The PDK used here is IHP SG13G2 with a modified .lib file: the timing, capacitance and power values were changed, while the .lef, .gds and wire RC files are unchanged. All results below are for the modified .lib, and differ from what the original PDK gives.

===== src/rtl/mips_cpu_bus_pkg.sv =====
// Shared types and constants for the MIPS CPU memory-bus arbiter.
package mips_cpu_bus_pkg;

    typedef enum logic [1:0] {IDLE, CMD, RESP, DONE} state_t;
    typedef enum logic {PORT_I, PORT_D} port_t;

    localparam int         MEM_ADDR_W = 24;
    localparam logic [3:0] BYTEEN_ALL = 4'b1111;

endpackage


===== src/rtl/mips_cpu_bus_arbiter.sv =====
// Arbitrates instruction-fetch and data ports onto one wait-stalled memory bus.
// Define MIPS_CPU_BUS_ARB_RR_EN for round-robin on simultaneous requests (default: d over i).
module mips_cpu_bus_arbiter
    import mips_cpu_bus_pkg::*;
#(
    parameter int WAIT_MAX = 255
) (
    input  logic                  clk,
    input  logic                  reset_n,
    input  logic                  i_req,
    input  logic [31:0]           i_addr,
    output logic                  i_done,
    input  logic                  d_req,
    input  logic                  d_write,
    input  logic [31:0]           d_addr,
    input  logic [3:0]            d_byteenable,
    input  logic [31:0]           d_writedata,
    output logic                  d_done,
    output logic [31:0]           rdata,
    output logic                  err,
    output logic                  m_read,
    output logic                  m_write,
    output logic [MEM_ADDR_W-1:0] m_addr,
    output logic [3:0]            m_byteenable,
    output logic [31:0]           m_writedata,
    input  logic                  m_waitrequest,
    input  logic [31:0]           m_readdata
);

    localparam logic [7:0] WAIT_LIM = 8'(WAIT_MAX);

    state_t     state;
    port_t      grant;
    logic       is_write;
    logic       null_cmd;
    logic [7:0] wait_cnt;
    logic       pick_d;
    logic       unused_addr_hi;

    assign unused_addr_hi = ^{i_addr[31:MEM_ADDR_W], d_addr[31:MEM_ADDR_W]};

`ifdef MIPS_CPU_BUS_ARB_RR_EN
    port_t last_grant;

    always_comb begin
        pick_d = d_req && (!i_req || last_grant == PORT_I);
    end
`else
    always_comb begin
        pick_d = d_req;
    end
`endif

    always_ff @(posedge clk or negedge reset_n) begin
        if (!reset_n) begin
            state        <= IDLE;
            grant        <= PORT_I;
            is_write     <= 1'b0;
            null_cmd     <= 1'b0;
            wait_cnt     <= 8'd0;
            i_done       <= 1'b0;
            d_done       <= 1'b0;
            err          <= 1'b0;
            rdata        <= '0;
            m_read       <= 1'b0;
            m_write      <= 1'b0;
            m_addr       <= '0;
            m_byteenable <= '0;
            m_writedata  <= '0;
`ifdef MIPS_CPU_BUS_ARB_RR_EN
            last_grant   <= PORT_I;
`endif
        end else begin
            case (state)
                IDLE: begin
                    if (i_req || d_req) begin
                        wait_cnt    <= 8'd0;
                        m_writedata <= d_writedata;
`ifdef MIPS_CPU_BUS_ARB_RR_EN
                        last_grant  <= pick_d ? PORT_D : PORT_I;
`endif
                        if (pick_d) begin
                            grant        <= PORT_D;
                            is_write     <= d_write;
                            m_addr       <= d_addr[MEM_ADDR_W-1:0];
                            m_byteenable <= d_byteenable;
                            // No lanes enabled: nothing to put on the bus, finish with zero data.
                            if (d_byteenable == 4'b0000) begin
                                null_cmd <= 1'b1;
                                state    <= RESP;
                            end else begin
                                m_read  <= !d_write;
                                m_write <= d_write;
                                state   <= CMD;
                            end
                        end else begin
                            grant        <= PORT_I;
                            is_write     <= 1'b0;
                            m_addr       <= i_addr[MEM_ADDR_W-1:0];
                            m_byteenable <= BYTEEN_ALL;
                            m_read       <= 1'b1;
                            state        <= CMD;
                        end
                    end
                end
                CMD: begin
                    if (!m_waitrequest) begin
                        m_read  <= 1'b0;
                        m_write <= 1'b0;
                        if (is_write) begin
                            i_done <= (grant == PORT_I);
                            d_done <= (grant == PORT_D);
                            err    <= 1'b0;
                            state  <= DONE;
                        end else begin
                            state <= RESP;
                        end
                    end else if (wait_cnt == WAIT_LIM) begin
                        m_read  <= 1'b0;
                        m_write <= 1'b0;
                        rdata   <= '0;
                        i_done  <= (grant == PORT_I);
                        d_done  <= (grant == PORT_D);
                        err     <= 1'b1;
                        state   <= DONE;
                    end else begin
                        wait_cnt <= wait_cnt + 8'd1;
                    end
                end
                RESP: begin
                    rdata    <= null_cmd ? 32'd0 : m_readdata;
                    null_cmd <= 1'b0;
                    i_done   <= (grant == PORT_I);
                    d_done   <= (grant == PORT_D);
                    err      <= 1'b0;
                    state    <= DONE;
                end
                DONE: begin
                    i_done <= 1'b0;
                    d_done <= 1'b0;
                    err    <= 1'b0;
                    state  <= IDLE;
                end
                default: state <= IDLE;
            endcase
        end
    end

endmodule


===== config.mk =====
export PLATFORM = ihp-sg13g2
export DESIGN_NAME = mips_cpu_bus_arbiter
export DESIGN_NICKNAME = d
export VERILOG_FILES = /design/src/rtl/mips_cpu_bus_pkg.sv /design/src/rtl/mips_cpu_bus_arbiter.sv
export SDC_FILE = /design/constraint.sdc
export NUM_CORES = 1
export LEC_CHECK = 0
export BUFFER_PORTS_ARGS = -buffer_cell sg13g2_buf_2
export CORE_ASPECT_RATIO = 1.4
export CORE_MARGIN = 17
export CORE_UTILIZATION = 44
export DETAILED_ROUTE_END_ITERATION = 16
export LIB_FILES = /design/modified/sg13g2_stdcell_typ_1p20V_25C.lib
export PLACE_DENSITY = 0.74
export SYNTH_ARGS = -nofsm -noshare
export SYNTH_HDL_FRONTEND = slang
export SYNTH_SLANG_ARGS = --single-unit
export TNS_END_PERCENT = 100

===== constraint.sdc =====
create_clock -name clk -period 1.2 [get_ports clk]
set_input_delay 0.12 -clock clk [delete_from_list [all_inputs] [get_ports clk]]
set_output_delay 0.12 -clock clk [all_outputs]
set_load 0.05 [all_outputs]

===== ihp-sg13g2_excerpts/config.mk =====
# Some lines of ihp-sg13g2/config.mk
# The design's config.mk overrides what is set with ?=.
export DONT_USE_CELLS += \
sg13g2_lgcp_1 \
sg13g2_sighold \
sg13g2_slgcp_1 \
sg13g2_dfrbp_2
export MIN_ROUTING_LAYER    ?= Metal2
export MAX_ROUTING_LAYER    ?= Metal5

===== ihp-sg13g2_excerpts/tech.lef =====
# Some lines of ihp-sg13g2/lef/sg13g2_tech.lef
LAYER Metal1
  TYPE ROUTING ;
  DIRECTION HORIZONTAL ;
  PITCH 0.42 ;
  WIDTH 0.16 ;
END Metal1
LAYER Metal2
  TYPE ROUTING ;
  DIRECTION VERTICAL ;
  PITCH 0.48 ;
  WIDTH 0.20 ;
END Metal2
LAYER Metal3
  TYPE ROUTING ;
  DIRECTION HORIZONTAL ;
  PITCH 0.42 ;
  WIDTH 0.20 ;
END Metal3
LAYER Metal4
  TYPE ROUTING ;
  DIRECTION VERTICAL ;
  PITCH 0.48 ;
  WIDTH 0.20 ;
END Metal4
LAYER Metal5
  TYPE ROUTING ;
  DIRECTION HORIZONTAL ;
  PITCH 0.42 ;
  WIDTH 0.20 ;
END Metal5
# Some lines of ihp-sg13g2/lef/sg13g2_stdcell.lef
SITE CoreSite
  CLASS CORE ;
  SIZE 0.48 BY 3.78 ;
END CoreSite

===== ihp-sg13g2_excerpts/setRC.tcl =====
# Some lines of ihp-sg13g2/setRC.tcl
# Resistance in kohm and capacitance in pF, per um of wire. Final timing uses extracted values instead.
set_layer_rc -layer Metal2 -resistance 2.53519E-03 -capacitance 1.69121E-04
set_layer_rc -layer Metal3 -resistance 1.54329E-03 -capacitance 1.82832E-04
set_layer_rc -layer Metal4 -resistance 6.31424E-04 -capacitance 1.66454E-04
set_layer_rc -layer Metal5 -resistance 6.84051E-04 -capacitance 8.57431E-05
set_wire_rc -signal -resistance 2.07259E-03 -capacitance 1.73072E-04
set_wire_rc -clock -resistance 2.48603E-03 -capacitance 1.44812E-04

===== ihp-sg13g2_excerpts/modified/cells.lib =====
/* modified .lib (not the original values) */
/* Excerpt of the modified library that the flow read. Cells: for some kinds of gate, the type with
   the most instances after synthesis of the first run. Some cells of the worst setup path after
   layout of the first run are included. Some of that path's arcs have their delay table, with only
   the index points near the path's slews and loads. Of an arc's conditions, only those that set its
   delay on the path are kept. The other tables are samples, cut to their first index points. Other
   cells, attributes and tables are omitted. */
/* /design/modified/sg13g2_stdcell_typ_1p20V_25C.lib (modified) */
library (sg13g2_stdcell_typ_1p20V_25C) {
  delay_model : table_lookup;
  capacitive_load_unit (1,pf);
  leakage_power_unit : "1pW";
  time_unit : "1ns";
  voltage_unit : "1V";
  input_threshold_pct_fall : 50;
  input_threshold_pct_rise : 50;
  nom_voltage : 1.2;
  output_threshold_pct_fall : 50;
  output_threshold_pct_rise : 50;
  slew_lower_threshold_pct_fall : 20;
  slew_lower_threshold_pct_rise : 20;
  slew_upper_threshold_pct_fall : 80;
  slew_upper_threshold_pct_rise : 80;
  power_lut_template (POWER_7x7ds1) {
    variable_1 : input_transition_time;
    variable_2 : total_output_net_capacitance;
  }
  lu_table_template (TIMING_DELAY_7x7ds1) {
    variable_1 : input_net_transition;
    variable_2 : total_output_net_capacitance;
  }
  power_lut_template (passive_POWER_7x1ds1) {
    variable_1 : input_transition_time;
  }
  cell (sg13g2_a21o_1) {
    area : 12.7008;
    pin (X) {
      direction : "output";
      function : "((A1*A2)+B1)";
      timing () {
        related_pin : "A2";
        timing_sense : positive_unate;
        timing_type : combinational;
        when : "!B1";
        cell_fall (TIMING_DELAY_7x7ds1) {
          index_1 ("0.0186, 0.0966");
          index_2 ("0.001, 0.0234");
          values ( \
            "0.0874811, 0.143579", \
            "0.114669, 0.17134" \
          );
        }
      }
    }
    pin (A1) {
      direction : "input";
      capacitance : 0.00307087;
    }
    pin (A2) {
      direction : "input";
      capacitance : 0.00317229;
    }
    pin (B1) {
      direction : "input";
      capacitance : 0.00297374;
    }
  }
  cell (sg13g2_a21oi_1) {
    area : 9.072;
    cell_leakage_power : 132.793;
    pin (Y) {
      direction : "output";
      function : "!((A1*A2)+B1)";
      internal_power () {
        related_pin : "B1";
        rise_power (POWER_7x7ds1) {
          index_1 ("0.0186, 0.0966, 0.174");
          index_2 ("0.001, 0.0234, 0.039");
          values ( \
            "0.00156539, 0.00187772, 0.00184891", \
            "0.0015239, 0.00170401, 0.00173753", \
            "0.0016314, 0.00165057, 0.00169211" \
          );
        }
      }
    }
    pin (A1) {
      direction : "input";
      capacitance : 0.00340573;
    }
    pin (A2) {
      direction : "input";
      capacitance : 0.00344592;
    }
    pin (B1) {
      direction : "input";
      capacitance : 0.00325247;
    }
  }
  cell (sg13g2_a21oi_2) {
    area : 14.5152;
    pin (Y) {
      direction : "output";
      function : "!((A1*A2)+B1)";
      timing () {
        related_pin : "A1";
        timing_sense : negative_unate;
        timing_type : combinational;
        cell_fall (TIMING_DELAY_7x7ds1) {
          index_1 ("0.174, 0.3294");
          index_2 ("0.001, 0.0468");
          values ( \
            "0.0701788, 0.184865", \
            "0.0904348, 0.235654" \
          );
        }
      }
    }
    pin (A1) {
      direction : "input";
      capacitance : 0.00656874;
    }
    pin (A2) {
      direction : "input";
      capacitance : 0.00687072;
    }
    pin (B1) {
      direction : "input";
      capacitance : 0.00637332;
    }
  }
  cell (sg13g2_and2_1) {
    area : 9.072;
    cell_leakage_power : 112.84;
    pin (X) {
      direction : "output";
      function : "(A*B)";
      timing () {
        related_pin : "A";
        timing_sense : positive_unate;
        timing_type : combinational;
        cell_rise (TIMING_DELAY_7x7ds1) {
          index_1 ("0.0186, 0.0966");
          index_2 ("0.001, 0.0234");
          values ( \
            "0.079557, 0.162098", \
            "0.118185, 0.201894" \
          );
        }
      }
    }
    pin (A) {
      direction : "input";
      capacitance : 0.00269511;
    }
    pin (B) {
      direction : "input";
      capacitance : 0.00268829;
    }
  }
  cell (sg13g2_buf_1) {
    area : 7.2576;
    cell_leakage_power : 174.301;
    pin (X) {
      direction : "output";
      function : "A";
    }
    pin (A) {
      direction : "input";
      capacitance : 0.0026029;
    }
  }
  cell (sg13g2_buf_8) {
    area : 23.5872;
    pin (X) {
      direction : "output";
      function : "A";
      timing () {
        related_pin : "A";
        timing_sense : positive_unate;
        timing_type : combinational;
        cell_fall (TIMING_DELAY_7x7ds1) {
          index_1 ("0.0186, 0.0966");
          index_2 ("0.001, 0.1872");
          values ( \
            "0.0769098, 0.156872", \
            "0.122242, 0.20368" \
          );
        }
      }
    }
    pin (A) {
      direction : "input";
      capacitance : 0.00985065;
    }
  }
  cell (sg13g2_dfrbpq_1) {
    area : 48.9888;
    cell_leakage_power : 454.359;
    pin (Q) {
      direction : "output";
      function : "IQ";
    }
    pin (CLK) {
      direction : "input";
      capacitance : 0.00265889;
      internal_power () {
        rise_power (passive_POWER_7x1ds1) {
          index_1 ("0.0186, 0.0966");
          values ( \
            "0.00695948, 0.00671611" \
          );
        }
      }
    }
    pin (D) {
      direction : "input";
      capacitance : 0.00136284;
    }
    pin (RESET_B) {
      direction : "input";
      capacitance : 0.00488319;
    }
    ff (IQ,IQN) {
      clear : "RESET_B'";
      clocked_on : "CLK";
      next_state : "D";
    }
  }
  cell (sg13g2_dfrbpq_2) {
    area : 50.8032;
    pin (Q) {
      direction : "output";
      function : "IQ";
      timing () {
        related_pin : "CLK";
        timing_sense : non_unate;
        timing_type : rising_edge;
        cell_rise (TIMING_DELAY_7x7ds1) {
          index_1 ("0.0186, 0.0966");
          index_2 ("0.001, 0.0468");
          values ( \
            "0.167479, 0.239245", \
            "0.205028, 0.276785" \
          );
        }
      }
    }
    pin (CLK) {
      direction : "input";
      capacitance : 0.0026679;
    }
    pin (D) {
      direction : "input";
      capacitance : 0.00136635;
    }
    pin (RESET_B) {
      direction : "input";
      capacitance : 0.00492549;
    }
    ff (IQ,IQN) {
      clear : "RESET_B'";
      clocked_on : "CLK";
      next_state : "D";
    }
  }
  cell (sg13g2_inv_1) {
    area : 5.4432;
    cell_leakage_power : 55.4428;
    pin (Y) {
      direction : "output";
      function : "!(A)";
      timing () {
        related_pin : "A";
        timing_sense : negative_unate;
        timing_type : combinational;
        cell_rise (TIMING_DELAY_7x7ds1) {
          index_1 ("0.0186, 0.0966");
          index_2 ("0.001, 0.0234, 0.039");
          values ( \
            "0.0193308, 0.0798031, 0.120449", \
            "0.0374434, 0.119736, 0.162001" \
          );
        }
      }
    }
    pin (A) {
      direction : "input";
      capacitance : 0.00387106;
    }
  }
  cell (sg13g2_mux2_1) {
    area : 18.144;
    cell_leakage_power : 278.363;
    pin (X) {
      direction : "output";
      function : "(!S*A0)+(S*A1)";
      timing () {
        related_pin : "A0";
        timing_sense : positive_unate;
        timing_type : combinational;
        cell_rise (TIMING_DELAY_7x7ds1) {
          index_1 ("0.0186, 0.0966");
          index_2 ("0.001, 0.0234");
          values ( \
            "0.0645429, 0.122237", \
            "0.0935559, 0.151521" \
          );
        }
      }
      internal_power () {
        related_pin : "S";
        rise_power (POWER_7x7ds1) {
          index_1 ("0.0186, 0.0966");
          index_2 ("0.001, 0.0234");
          values ( \
            "0.00662604, 0.00690388", \
            "0.00655936, 0.00682311" \
          );
        }
      }
    }
    pin (A0) {
      direction : "input";
      capacitance : 0.00272494;
    }
    pin (A1) {
      direction : "input";
      capacitance : 0.00282692;
    }
    pin (S) {
      direction : "input";
      capacitance : 0.0049493;
    }
  }
  cell (sg13g2_nand3_1) {
    area : 9.072;
    cell_leakage_power : 66.2604;
    pin (Y) {
      direction : "output";
      function : "!(A*B*C)";
    }
    pin (A) {
      direction : "input";
      capacitance : 0.00322534;
    }
    pin (B) {
      direction : "input";
      capacitance : 0.00337063;
    }
    pin (C) {
      direction : "input";
      capacitance : 0.00333667;
    }
  }
  cell (sg13g2_nand4_1) {
    area : 10.8864;
    pin (Y) {
      direction : "output";
      function : "!(A*B*C*D)";
      timing () {
        related_pin : "D";
        timing_sense : negative_unate;
        timing_type : combinational;
        cell_fall (TIMING_DELAY_7x7ds1) {
          index_1 ("0.0186, 0.0966, 0.174");
          index_2 ("0.001, 0.0234");
          values ( \
            "0.0713424, 0.224365", \
            "0.0935628, 0.249387", \
            "0.10879, 0.269555" \
          );
        }
      }
    }
    pin (A) {
      direction : "input";
      capacitance : 0.00321555;
    }
    pin (B) {
      direction : "input";
      capacitance : 0.00337158;
    }
    pin (C) {
      direction : "input";
      capacitance : 0.00339256;
    }
    pin (D) {
      direction : "input";
      capacitance : 0.00335926;
    }
  }
  cell (sg13g2_nor2_1) {
    area : 7.2576;
    cell_leakage_power : 106.971;
    pin (Y) {
      direction : "output";
      function : "!(A+B)";
    }
    pin (A) {
      direction : "input";
      capacitance : 0.00367922;
    }
    pin (B) {
      direction : "input";
      capacitance : 0.00353206;
    }
  }
  cell (sg13g2_nor4_2) {
    area : 21.7728;
    pin (Y) {
      direction : "output";
      function : "!(A+B+C+D)";
      timing () {
        related_pin : "C";
        timing_sense : negative_unate;
        timing_type : combinational;
        cell_rise (TIMING_DELAY_7x7ds1) {
          index_1 ("0.0966, 0.174, 0.3294");
          index_2 ("0.001, 0.0468");
          values ( \
            "0.173899, 0.59287", \
            "0.197931, 0.629545", \
            "0.2324, 0.703858" \
          );
        }
      }
    }
    pin (A) {
      direction : "input";
      capacitance : 0.00696824;
    }
    pin (B) {
      direction : "input";
      capacitance : 0.00691776;
    }
    pin (C) {
      direction : "input";
      capacitance : 0.00686319;
    }
    pin (D) {
      direction : "input";
      capacitance : 0.0066961;
    }
  }
  cell (sg13g2_o21ai_1) {
    area : 9.072;
    cell_leakage_power : 108.91;
    pin (Y) {
      direction : "output";
      function : "!((A1+A2)*B1)";
      timing () {
        related_pin : "A1";
        timing_sense : negative_unate;
        timing_type : combinational;
        cell_rise (TIMING_DELAY_7x7ds1) {
          index_1 ("0.0186, 0.0966, 0.174");
          index_2 ("0.001, 0.0234");
          values ( \
            "0.0721888, 0.241517", \
            "0.102976, 0.276515", \
            "0.122995, 0.306466" \
          );
        }
      }
    }
    pin (A1) {
      direction : "input";
      capacitance : 0.0034727;
    }
    pin (A2) {
      direction : "input";
      capacitance : 0.00344082;
    }
    pin (B1) {
      direction : "input";
      capacitance : 0.00330592;
    }
  }
  cell (sg13g2_or2_1) {
    area : 9.072;
    cell_leakage_power : 113.746;
    pin (X) {
      direction : "output";
      function : "(A+B)";
      timing () {
        related_pin : "A";
        timing_sense : positive_unate;
        timing_type : combinational;
        cell_rise (TIMING_DELAY_7x7ds1) {
          index_1 ("0.0186, 0.0966");
          index_2 ("0.001, 0.0234, 0.039");
          values ( \
            "0.0479117, 0.10399, 0.140908", \
            "0.0795008, 0.136024, 0.172987" \
          );
        }
      }
    }
    pin (A) {
      direction : "input";
      capacitance : 0.00269094;
    }
    pin (B) {
      direction : "input";
      capacitance : 0.00250386;
    }
  }
}

The following results are with the modified .lib, not the original.
## After elaboration in Yosys (flattened, before gate mapping)

Index checks and enable logic that the tools add are counted.

- Register bits after elaboration: 110
- Latch bits: 0
- Memory bits (writable): 0
- ROM bits: 0
- Input port bits: 138
- Memories kept: 0

- Add/sub/neg operators: 1
- Multipliers: 0
- Div/mod/pow operators: 0
- Magnitude comparators: 0
- Equal/unequal tests: 14
- Shifts and indexed selects: 0
- Mux-type cells: 45
- Bitwise gates (word level): 1
- Reduce and logical (&&, ||, !) cells: 19

Operator list:

| kind | number |
|---|---|
| $mux 32 | 3 |
| $pmux 32 s2 | 1 |
| $mux 24 | 1 |
| $mux 8 | 3 |
| $mux 1 | 23 |
| $pmux 8 s2 | 1 |
| $ne 2x2->1 const B | 7 |
| $reduce_and 4->1 | 3 |
| $mux 2 | 5 |
| $ne 3x3->1 const B | 3 |
| $reduce_and 3->1 | 3 |
| $add 8x1->8 const B | 1 |
| $eq 8x8->1 const B | 1 |
| $pmux 1 s2 | 4 |
| $pmux 2 s4 | 1 |
| $reduce_bool 2->1 | 4 |
| $pmux 1 s3 | 2 |
| $reduce_and 5->1 | 1 |
| $eq 2x2->1 const B | 2 |
| $logic_not 4->1 | 1 |
| $mux 4 | 1 |
| $reduce_and 2->1 | 2 |
| $reduce_bool 3->1 | 1 |
| $eq 2x1->1 const B | 1 |
| other kinds (5) | 5 |

## Depth between registers and ports, before layout

Gate-level depths: netlist of the first run.

- Depth in word-level cells: 5
- Mapped depth: 6
- Mapped depth without buffers: 4

## Worst setup path after synthesis of the first run

Ideal clock, no wire load.

- Path type: register -> register
- Start: register state[1]
- End: register rdata[0]
- Setup time: 117 ps
- Arrival: 1078 ps
- Data required time: 1083 ps
- Slack: 5 ps
- Stages on the path, launching flop included: 6
- Path buffers: 1
- Period minus slack after synthesis: 1195 ps
- Cell sequence: dfrbpq_1 -> nor2b_2 -> nor2b_2 -> buf_8 -> and2_1 -> a21o_1

- Word-level cells in the longest chain between the ends: 3
- Elaborated cells on any way between the ends: 7
- Classes of those cells: eq/ne: 4; mux: 1; reduce/logical: 2

RTL lines:

| what | line | source |
|---|---|---|
| from (decl) | mips_cpu_bus_arbiter.sv:32 | `state_t state;` |
| from (signal assigned) | mips_cpu_bus_arbiter.sv:56 | `state <= IDLE;` |
| from (signal assigned) | mips_cpu_bus_arbiter.sv:90 | `state <= RESP;` |
| from (signal assigned) | mips_cpu_bus_arbiter.sv:94 | `state <= CMD;` |
| $eq 2x1->1 or $eq 2x2->1 (tied branches) | mips_cpu_bus_arbiter.sv:74 | `case (state)` |
| $ne 2x2->1 (no line) or $reduce_bool 2->1 (tied branches) | n/a |  |
| $reduce_and 3->1 (no line) | n/a |  |
| to (signal assigned) | mips_cpu_bus_arbiter.sv:131 | `rdata <= null_cmd ? 32'd0 : m_readdata;` |
| to (decl) | mips_cpu_bus_arbiter.sv:19 | `output logic [31:0] rdata,` |

Parallel ways exist; a longest one is shown, timed or not.
A chain may end at the register's enable or synchronous reset.

## Worst setup path after layout of the first run

- Start: register wait_cnt[1]
- End: register rdata[5]

- Word-level cells in the longest chain between the ends: 3

RTL lines:

| what | line | source |
|---|---|---|
| from (decl) | mips_cpu_bus_arbiter.sv:36 | `logic [7:0] wait_cnt;` |
| from (signal assigned) | mips_cpu_bus_arbiter.sv:127 | `wait_cnt <= wait_cnt + 8'd1;` |
| $eq 8x8->1 | mips_cpu_bus_arbiter.sv:118 | `end else if (wait_cnt == WAIT_LIM) begin` |
| $ne 2x2->1 (no line) | n/a |  |
| $reduce_and 3->1 (no line) | n/a |  |

No other way between the ends.

## Cells and area after synthesis of the first run, for the excerpt's cell types

Cells by type:

| library cell | number | area of all instances (um^2) |
|---|---|---|
| dfrbpq_1 | 110 | 5388.8 |
| a21oi_1 | 60 | 544.3 |
| and2_1 | 59 | 535.2 |
| mux2_1 | 36 | 653.2 |
| a21o_1 | 36 | 457.2 |
| nor2_1 | 32 | 232.2 |
| inv_1 | 19 | 103.4 |
| buf_1 | 9 | 65.3 |
| o21ai_1 | 8 | 72.6 |
| or2_1 | 6 | 54.4 |
| nand3_1 | 5 | 45.4 |
| buf_8 | 3 | 70.8 |
| nand4_1 | 2 | 21.8 |
| nor4_2 | 1 | 21.8 |
| a21oi_2 | 1 | 14.5 |
| types not in the excerpt (13) | 39 | 413.5 |
| total | 426 | 8694.4 |

## Worst setup path after layout of the first run, arc by arc

Extracted parasitics: loads include the wires, and delays are computed at the effective capacitance, not at the whole load.

- Path type: register -> register
- Clock arrival at the launching flip-flop: 0.3886 ns

Arcs:

| library cell | timing arc | edge in and out | wire delay to the input (ns) | input transition (ns) | fanout | load (pF) | cell delay (ns) |
|---|---|---|---|---|---|---|---|
| dfrbpq_2 | CLK -> Q | rise -> rise | 0.0000 | 0.0386 | 3 | 0.0140 | 0.1973 |
| nand4_1 | D -> Y | rise -> fall | 0.0002 | 0.0417 | 2 | 0.0161 | 0.1815 |
| nor4_2 | C -> Y | fall -> rise | 0.0002 | 0.1765 | 2 | 0.0142 | 0.3232 |
| a21oi_2 | A1 -> Y | rise -> fall | 0.0002 | 0.2812 | 1 | 0.0109 | 0.1136 |
| buf_8 | A -> X | fall -> fall | 0.0001 | 0.0786 | 6 | 0.0843 | 0.1467 |
| buf_8 | A -> X | fall -> fall | 0.0028 | 0.0582 | 7 | 0.0363 | 0.1150 |
| a21o_1 | A2 -> X | fall -> fall | 0.0007 | 0.0358 | 1 | 0.0062 | 0.1064 |

- Arrival: 1.5765 ns
- Data required time: 1.4822 ns
- Slack: -0.0943 ns

The following results are with the modified .lib, not the original.
==> metrics.md, run 1 <==
| Metric | Value |
|---|---|
| Status | complete, but fails checks |
| Failing checks | max-fanout violations, negative setup slack |
| Flops & latches, synth | 110 |
| Peak supply drop | 0.02049 V |
| Crit path time final | 1.294 ns |
| PD cells | 1092 nW/µm² |
| Comb pwr share | 0.473 |
| Die Y | 200.3 µm |
| First-pass GRT wire length | 36,510 µm |
| Relative slew slack | 0.8560 |
| Number of max-cap violations | 0 |
| Iter 0 DRT Violations | 280 |
| CTS clk-pin slew, worst paths | 0.04 ns |
| Starting Density | 0.4530 |
| DRC Markers | 0 |
| Vias in the first global route | 4,901 |
| Least-Margin Pin Slew | 0.3610 ns |
| Largest family of logic cells by synthesized area | compound AO/OA/AOI/OAI gates |
| Crit path max fanout | 7 |
| Die width | 152.8 µm |
| Post-DRT Antenna Nets | 0 |
| Final setup violation count | 32 |
| I/O pins | 235 |
| Fin crit share | 1.079 |
| Compound-cell area share of the yosys netlist | 0.1327 |
| Final Hold Fails | 0 |
| Antenna violations before repair | 0 |
| Clock power share | 0.191 |
| Routed wire length | 24,550 µm |
| Antenna cells | 0 |
| Hold WC Path Type | primary input to flop |
| Worst hold slack | 0.02040 ns |
| Global-route usage over all layers | 0.1076 |
| Most frequent cells in the layout | buf_2 (241), dlygate4sd3_1 (112), dfrbpq_1 (105) |
| Final RePlAce weighted congestion | 0.5854 |
| Syn Inst Count | 426 |
| Dpl cell area | 11,280 µm² |
| # rows | 43 |
| # nets final | 987 |
| I/O Buffers | 218 |
| Later-pin clock latency in the skew report | 0.40 ns |
| Hpwl dp | 16,620 µm |
| CTS Buffer Depth | 2 |
| Synth warn | 1 |
| H-tree Lvls | 4 |
| Max-fanout violation count | 1 |
| Avg Cell Area, Syn | 20.41 µm² |
| Synth unique cells | 28 |
| Fin. max-slew vios | 0 |
| Largest net degree at the start of global routing | 17 |
| Simple-gate share of the synthesized area | 0.1315 |
| Num Clock Sinks | 110 |
| GRT overflow | 0 |
| Routed vias | 4,735 |
| Layout cell share with drive strength beyond 1 | 0.3557 |
| Vias per inst | 5.577 |
| Internal power | 9.356 mW |
| Drt wl/cell | 28.91 µm |
| CTS tree | built |
| Mapped cell area | 8695 µm² |
| Final Skew | 0.009522 ns |
| DIE AREA | 30,610 µm² |
| Worst setup EP type | flop |
| Sequential power share | 0.336 |
| Fmax | 772.6 MHz |
| Number of fill cells in the layout | 714 |
| Tap Cells | 0 |
| Final setup slack of the worst path | -0.09433 ns |
| Syn Nets | 564 |
| Finished layout cell area | 14,340 µm² |
| Cell leakage power | 640.5 nW |
| Commonest non-fill, non-tap cell in the layout | buf_2 |
| Register area share after synthesis | 0.6198 |
| Multiplexer area fraction after synthesis | 0.07513 |
| Switch Pwr | 6.311 mW |
| CTS root buf | buf_8 |
| RSZ-0062 raised after global routing | yes |
| TritonRoute pass-1 iters | 4 |
| Sw Ratio | 0.4028 |
| Area grow syn2layout | 64.98% |
| Synthesized-area fraction occupied by xor and xnor cells | 0 |
| Worst setup path category | flop to flop |
| Number of CTS-inserted buffers | 17 |
| Core ar. | 19,190 µm² |
| Critical Path RT | 1.48 ns |
| Arr. time, crit path | 1.58 ns |
| Startpoint types | flop |
==> final cells by class <==
| cell class | instances | area [µm²] | area share |
|---|---|---|---|
| clock buffer | 19 | 767.5 | 0.05350 |
| inverter | 19 | 103.4 | 0.007210 |
| multi-input combinational | 274 | 3014 | 0.2101 |
| sequential | 110 | 5398 | 0.3763 |
| timing repair buffer | 427 | 5062 | 0.3529 |
==> power groups by stage <==
stage / registers (mW) / clock network (mW) / logic, mW
floorplan: 7.63 / 0 / 1.76
global placement: 5.19 / 0 / 6.35
detailed placement: 5.24 / 0 / 6.52
CTS: 5.23 / 3.05 / 6.98
global route: 5.37 / 3.19 / 7.80
finish: 5.26 / 3.00 / 7.41
==> stage by stage <==
step | std cells | setup TNS, ns | power (mW) | setup WS, ns | util
floorplan | 426 | 0 | 9.395 | 0.005372 | -
CTS | 844 | -1.354 | 15.26 | -0.05147 | 0.7329
finish | 849 | -2.532 | 15.67 | -0.09433 | 0.7474
global placement | 702 | -3.408 | 11.54 | -0.1046 | 0.5868
detailed placement | 704 | -6.400 | 11.75 | -0.2392 | 0.5875
global route | 849 | -3.350 | 16.35 | -0.1173 | 0.7474
==> Yosys cell counts <==
master | count | share of area
nor2b_2 | 2 | 0.0029
buf_8 | 3 | 0.0081
o21ai_1 | 8 | 0.0083
buf_1 | 9 | 0.0075
nor2b_1 | 3 | 0.0031
and4_1 | 2 | 0.0033
nor4_1 | 2 | 0.0025
nor2_1 | 32 | 0.027
a21o_1 | 36 | 0.053
nand4_1 | 2 | 0.0025
nand2_1 | 3 | 0.0025
mux2_1 | 36 | 0.075
nand3_1 | 5 | 0.0052
a22oi_1 | 6 | 0.0075
nand2b_1 | 2 | 0.0021
buf_2 | 8 | 0.0083
dfrbpq_1 | 110 | 0.62
and3_1 | 1 | 0.0015
and2_1 | 59 | 0.062
a21oi_2 | 1 | 0.0017
or4_1 | 1 | 0.0017
nor3_1 | 4 | 0.0042
inv_1 | 19 | 0.012
nand3b_1 | 2 | 0.0029
or2_1 | 6 | 0.0063
a21oi_1 | 60 | 0.063
buf_4 | 3 | 0.0050
nor4_2 | 1 | 0.0025
==> flip-flops by register name, indices dropped and copies added (netlist names), 2 cells and up <==
signal / flops
m_writedata: 32
rdata: 32
m_addr: 24
wait_cnt: 8
m_byteenable: 4
state: 2
==> path summary, 6_finish.rpt <==
kind	startpoint	cells after the start	to	slack (ns)
setup / recovery	wait_cnt[1]	6	rdata[5]	-0.09
setup reg to reg	wait_cnt[1]	6	rdata[5]	-0.09
hold / removal	d_addr[1]	4	m_addr[1]	0.02
min in group asynchronous	reset_n	2	m_writedata[14]	0.17
max in group asynchronous	reset_n	4	m_writedata[18]	0.58
hold reg to reg	m_byteenable[1]	2	m_byteenable[1]	0.30
==> metal layers <==
layer / GRT usage / wire (µm) / part of all wire / up-vias
Metal5: 0 / 0 / 0 / -
Metal4: 0.001520 / 916 / 0.037 / 0
Metal3: 0.1426 / 9291 / 0.38 / 135
Metal2: 0.3086 / 14340 / 0.58 / 2207
Metal1: - / - / - / 2393
==> cells by family after synthesis <==
family          Yosys count
buf+inv                  42
simple gates            127
flops                   110
mux                      36
compound gates          111
==> worst max-delay path, stage by stage (launching register included) <==
cell and delay [ns]:
dfrbpq_2 0.20, nand4_1 0.18, nor4_2 0.32, a21oi_2 0.11
buf_8 0.15, buf_8 0.12, a21o_1 0.11
==> repair_timing <==
item,4_1_cts,5_1_grt
gates resized for setup,17,26
hold endpoints to repair,95,1
setup endpoints to repair,56,76
hold buffers,111,1
setup buffers,10,5
pin swaps,16,9
No activity file was read; power rests on OpenSTA's default activity.
==> run 2, diff against run 1 <==
--- a/config.mk
+++ b/config.mk
@@ -9,4 +9,4 @@
 export CORE_ASPECT_RATIO = 1.4
-export CORE_MARGIN = 17
 export CORE_UTILIZATION = 44
+export CTS_CLUSTER_DIAMETER = 100
 export DETAILED_ROUTE_END_ITERATION = 16
==> constraint.sdc (replaced) <==
create_clock -name clk -period 1.2 [get_ports clk]
set_input_delay 0.24 -clock clk [delete_from_list [all_inputs] [get_ports clk]]
set_output_delay 0.24 -clock clk [all_outputs]
set_load 0.05 [all_outputs]
The following results are with the modified .lib, not the original.
==> metrics.md, run 2 (synthesized netlist as in run 1, its figures left out) <==
| Metric | Value |
|---|---|
| Peak supply drop | 0.01554 V (-24%) |
| Hold WC Path Type | primary input to flop |
| Vias per inst | 5.417 (-2.9%) |
| DIE AREA | 30,960 µm² (+1.2%) |
| Core ar. | 19,190 µm² (unchanged) |
| H-tree Lvls | 4 (unchanged) |
| Final Hold Fails | 0 (unchanged) |
| Starting Density | 0.4530 (unchanged) |
| Finished Layout Cells | 741 (-13%) |
| Status | complete, but fails checks |
| Crit path top cell by count | buf_8 |
| Routed vias | 4,014 (-15%) |
| Crit path max fanout | 8 (+1) |
| Commonest non-fill, non-tap cell in the layout | buf_2 |
| Die width | 153.8 µm (+0.65%) |
| # nets final | 879 (-11%) |
| Metal3 wire length | 8426 µm (-9.3%) |
| Tap Cells | 0 (unchanged) |
| Fmax | 761.8 MHz (-1.4%) |
| Placed insts | 713 (+1.3%) |
| Least-Margin Pin Slew | 0.3353 ns (-0.02571 ns) |
| Switch Pwr | 6.092 mW (-3.5%) |
| Area grow syn2layout | 45.43% |
| PD cells | 1205 nW/µm² (+10%) |
| DRC Markers | 0 (unchanged) |
| CTS root buf | buf_8 |
| Sequential power share | 0.342 (+0.006) |
| Hold_buf cts | 0 (-100%) |
| Internal power | 9.140 mW (-2.3%) |
| Place WS | -0.1927 ns (+0.04654 ns) |
| RSZ-0062 raised after global routing | yes |
| Vias in the first global route | 4,380 (-11%) |
| Iter 0 DRT Violations | 107 (-62%) |
| Clock power share | 0.197 (+0.006) |
| Hpwl dp | 16,380 µm (-1.4%) |
| Post-DRT Antenna Nets | 0 (unchanged) |
| CTS clk-pin slew, worst paths | 0.04 ns (about the same) |
| Sw Ratio | 0.3999 (-0.002879) |
| First-pass GRT wire length | 30,530 µm (-16%) |
| Startpoint types | flop |
| # rows | 43 (unchanged) |
| Layout cell share with drive strength beyond 1 | 0.4197 (+0.06399) |
| Max-fanout violation count | 1 (unchanged) |
| Critical-path top delay cell | nor4_2 |
| Die Y | 201.3 µm (+0.50%) |
| Final setup violation count | 39 (+22%) |
| Antenna violations before repair | 0 (unchanged) |
| WL Metal2 | 11,460 µm (-20%) |
| Total design power | 15.23 mW (-2.8%) |
| Final RePlAce weighted congestion | 0.5751 (-1.8%) |
| I/O pins | 235 (unchanged) |
| Number of max-cap violations | 0 (unchanged) |
| Num Clock Sinks | 110 (unchanged) |
| Worst path cell trace | nand3b_1 -> nor4_2 -> a21oi_2 -> buf_8 -> buf_8 -> a21o_1 |
| Fin util | 0.6588 (-0.08858) |
| GRT overflow | 0 (unchanged) |
| CP bufs+invs | 2 (unchanged) |
| I/O Buffers | 218 (unchanged) |
| Fin. max-slew vios | 0 (unchanged) |
| Worst hold slack | 0.02932 ns (+0.008917 ns) |
| CTS Buffer Depth | 2 (unchanged) |
| Worst setup path category | flop to flop |
| TritonRoute pass-1 iters | 4 (unchanged) |
| Drt wl/cell | 27.23 µm (-5.8%) |
| Metal4 Wirelength | 286 µm (-69%) |
| Most frequent cells in the layout | buf_2 (239), dfrbpq_1 (105), a21oi_1 (59), and2_1 (59), buf_1 (49) |
| Failing checks | max-fanout violations, negative setup slack |
| Worst setup EP type | flop |
| CTS tree | built |
| Arr. time, crit path | 1.59 ns (about the same) |
| Antenna cells | 0 (unchanged) |
| Crit path time final | 1.313 ns (+0.01838 ns) |
| Routed wire length | 20,180 µm (-18%) |
| Crit path max-delay family | simple AND/OR/NAND/NOR gates |
| Cell leakage power | 714.3 nW (+12%) |
| Fin crit share | 1.094 (+0.01532) |
| Final Skew | 0.002497 ns (-0.007025 ns) |
| Later-pin clock latency in the skew report | 0.39 ns (about the same) |
| Largest net degree at the start of global routing | 17 (unchanged) |
| Number of CTS-inserted buffers | 17 (unchanged) |
| Biggest regs | m_writedata x32, rdata x32, m_addr x24 |
| Worst path max stage delay | 0.36 ns (+0.04 ns) |
| Final setup slack of the worst path | -0.1127 ns (-0.01838 ns) |
| Critical Path RT | 1.48 ns (about the same) |
| Relative slew slack | 0.8663 (+0.01025) |
| Comb pwr share | 0.461 (-0.012) |
| Global-route usage over all layers | 0.08734 (-0.02021) |
run 2: cell types whose count changed in the layout (fill, tap and decap cells not counted):
cell | before | now
dlygate4sd3_1 | 112 | 0
buf_8 | 18 | 28
buf_1 | 52 | 49
buf_16 | 22 | 20
buf_2 | 241 | 239
buf_4 | 1 | 2
nand2b_1 | 2 | 1
nand2b_2 | 0 | 1
nor2b_1 | 2 | 1
nor2b_2 | 3 | 4
run 2: routing by layer:
layer / global-route usage / part of all wire
Metal4: 0 / 0.014
Metal5: 0 / 0
Metal3: 0.1298 / 0.42
Metal2: 0.2329 / 0.57
run 2: worst paths after layout:
check | start | end | slack (ns) | cells past startpoint
max | state[0] | rdata[30] | -0.11 | 6
min | d_byteenable[1] | m_byteenable[1] | 0.03 | 3
max reg2reg | state[0] | rdata[30] | -0.11 | 6
min reg2reg | m_byteenable[2] | m_byteenable[2] | 0.30 | 2
max in group asynchronous | reset_n | m_writedata[30] | 0.64 | 4
min in group asynchronous | reset_n | rdata[26] | 0.12 | 1
run 2: cell type report:
| type | instances | area (µm²) |
|---|---|---|
| sequential | 110 | 5398 |
| timing repair buffer | 319 | 3353 |
| multi-input combinational | 274 | 3023 |
| fill | 892 | 6548 |
| clock buffer | 19 | 767.5 |
| inverter | 19 | 103.4 |
run 2: what timing repair did:
item	4_1_cts	5_1_grt
gates resized for setup	16	24
setup buffers	3	8
cloned	0	0
endpoints found under the setup margin	83	46
pin swaps	17	5
run 2: worst register-to-register path: cells and delay by family (launching register included):
kind	cells	stage delay, ns
DFF	1	0.21
AOI/OAI and AO/OA	2	0.22
and+or+nand+nor	2	0.51
buffers and inverters	2	0.25
run 2: power by group through the flow:
stage	registers (mW)	clock network (mW)	logic (mW)
after floorplan	7.63	0	1.76
after global placement	5.19	0	6.53
after detailed placement	5.24	0	6.67
after CTS	5.23	3.05	6.88
after global routing	5.34	3.17	7.46
final	5.20	3.00	7.02
run 2: per-stage QoR:
step | cell area, µm² | setup TNS (ns)
after floorplan | 8695 | 0
after global placement | 11550 | -4.908
after detailed placement | 11550 | -8.896
after CTS | 12460 | -2.594
after global routing | 12640 | -7.035
final | 12640 | -3.188
==> run 3, diff against run 2 <==
Settings changed: CELL_PAD_IN_SITES_DETAIL_PLACEMENT set to 0, CELL_PAD_IN_SITES_GLOBAL_PLACEMENT set to 1, CORE_UTILIZATION 44 to 35, CTS_BUF_LIST set to sg13g2_buf_4, PLACE_DENSITY 0.74 to 0.75.
The following results are with the modified .lib, not the original.
==> metrics.md, run 3 (synthesized netlist as in run 1, its figures left out) <==
| Metric | Value |
|---|---|
| Status | complete, but fails checks |
| Failing checks | max-fanout violations, negative setup slack |
| DRC Markers | 0 (unchanged) |
| Die width | 168.2 µm (+9.4%) |
| Min-Delay Path Depth | 3 (unchanged) |
| Peak supply drop | 0.009824 V (-37%) |
| Later-pin clock latency in the skew report | 0.39 ns (about the same) |
| PD cells | 1060 nW/µm² (-12%) |
| Place WS | -0.1293 ns (+0.06335 ns) |
| Hold WC Path Type | primary input to flop |
| Tap Cells | 0 (unchanged) |
| Max-fanout violation count | 1 (unchanged) |
| Core ar. | 24,040 µm² (+25%) |
| Iter 0 DRT Violations | 121 (+13%) |
| TritonRoute pass-1 iters | 4 (unchanged) |
| Worst hold slack | 0.05893 ns (+0.02961 ns) |
| # rows | 48 (+12%) |
| Vias per inst | 5.318 (-1.8%) |
| Least-Margin Pin Slew | 0.2803 ns (-0.05497 ns) |
| CTS root buf | buf_4 |
| Worst Reg-to-Reg Cells | 6 (unchanged) |
| Vias in the first global route | 4,314 (-1.5%) |
| Relative slew slack | 0.8882 (+0.02192) |
| Most frequent cells in the layout | buf_2 (235), dfrbpq_1 (105), and2_1 (59) |
| Crit path time final | 1.276 ns (-0.03714 ns) |
| CTS Buffer Depth | 2 (unchanged) |
| Arr. time, crit path | 1.55 ns (-0.04 ns) |
| CTS tree | built |
| Layout cell share with drive strength beyond 1 | 0.3891 (-0.03060) |
| Routed vias | 4,100 (+2.1%) |
| Die Y | 221.5 µm (+10%) |
| Antenna violations before repair | 0 (unchanged) |
| Crit path max fanout | 8 (unchanged) |
| GRT overflow | 0 (unchanged) |
| Largest net degree at the start of global routing | 17 (unchanged) |
| Global-route usage over all layers | 0.07289 (-0.01445) |
| Drt wl/cell | 27.09 µm (-0.51%) |
| Number of max-cap violations | 0 (unchanged) |
| Final RePlAce weighted congestion | 0.5924 (+3.0%) |
| Post-DRT Antenna Nets | 0 (unchanged) |
| H-tree Lvls | 4 (unchanged) |
| Starting Density | 0.3617 (-0.09130) |
| Finished Layout Cells | 771 (+4.0%) |
| Fin crit share | 1.063 (-0.03095) |
| Biggest regs | m_writedata x32, rdata x32, m_addr x24 |
| DIE AREA | 37,260 µm² (+20%) |
| Worst setup path category | flop to flop |
| Num Clock Sinks | 110 (unchanged) |
| I/O pins | 235 (unchanged) |
| Hpwl dp | 16,600 µm (+1.3%) |
| # nets final | 909 (+3.4%) |
| Final Skew | 0.009125 ns (+0.006628 ns) |
| Placed insts | 707 (-0.84%) |
| Area grow syn2layout | 44.57% |
| Fin. max-slew vios | 0 (unchanged) |
| Antenna cells | 0 (unchanged) |
| Startpoint types | flop |
| Final setup violation count | 33 (-15%) |
| Commonest non-fill, non-tap cell in the layout | buf_2 |
| I/O Buffers | 218 (unchanged) |
| Final setup slack of the worst path | -0.07557 ns (+0.03714 ns) |
| Fmax | 784.0 MHz (+2.9%) |
| Number of CTS-inserted buffers | 17 (unchanged) |
| CTS clk-pin slew, worst paths | 0.07 ns (+0.03 ns) |
| RSZ-0062 raised after global routing | yes |
| Routed wire length | 20,890 µm (+3.5%) |
| Cell leakage power | 1121 nW (+57%) |
| First-pass GRT wire length | 30,360 µm (-0.57%) |
| Worst setup EP type | flop |
| Critical Path RT | 1.48 ns (about the same) |
| Final Hold Fails | 0 (unchanged) |
[run 3: changes by cell type in the layout (fill, tap and decap cells not counted), moves of 4 or more]
cell and delta:
buf_2 -4, buf_4 +17, dlygate4sd3_1 +36, buf_16 -17
buf_8 -5
[run 3: worst max-delay path, stage by stage, from the launching register on]
cell and delay, ns:
dfrbpq_2 0.21, nand4_1 0.17, nor4_2 0.32, a21oi_2 0.12, buf_8 0.14, buf_8 0.11
a21o_1 0.10
[run 3: layout make-up]
type	instances	area, µm²
sequential	110	5398
clock buffer	17	246.8
fill	1313	11470
multi-input combinational	274	3021
inverter	19	103.4
clock inverter	2	10.89
timing repair buffer	349	3790
[run 3: worst paths after layout]
kind	from	endpoint	slack, ns
setup / recovery	wait_cnt[2]	rdata[3]	-0.08
hold / removal	i_addr[2]	m_addr[2]	0.06
setup reg to reg	wait_cnt[2]	rdata[3]	-0.08
hold reg to reg	m_writedata[10]	m_writedata[10]	0.30
max in group asynchronous	reset_n	m_byteenable[2]	0.43
min in group asynchronous	reset_n	rdata[13]	0.09
[run 3: through the flow]
step                      instance area, µm²  setup TNS (ns)  total power, mW    util
after global placement                 11440          -6.140            11.70  0.4758
after CTS                              11860       -0.006864            13.31  0.4934
final                                  12570          -2.061            13.33  0.5229
after detailed placement               11450          -7.612            11.83  0.4761
after global routing                   12570          -4.728            14.07  0.5229
after floorplan                         8695               0            9.395       -
[run 3: where the power goes]
| part | switching [mW] | internal [mW] |
|---|---|---|
| combinational | 4.38 | 2.50 |
| clock | 0.760 | 0.498 |
| sequential | 0.604 | 4.59 |
[run 3: repair_timing]
item	4_1_cts	5_1_grt
hold buffers	0	36
pin swaps	4	8
cloned	0	0
hold endpoints to repair	0	36
endpoints found under the setup margin	73	47
gates resized for setup	14	17
setup buffers	6	7
[run 3: metal layers]
layer	global-route usage	routed length [µm]	vias to the layer above
Metal2	0.1773	11170	1832
Metal3	0.1205	9563	27
Metal5	0	0	-
Metal4	0	157	0
Metal1	-	-	2241
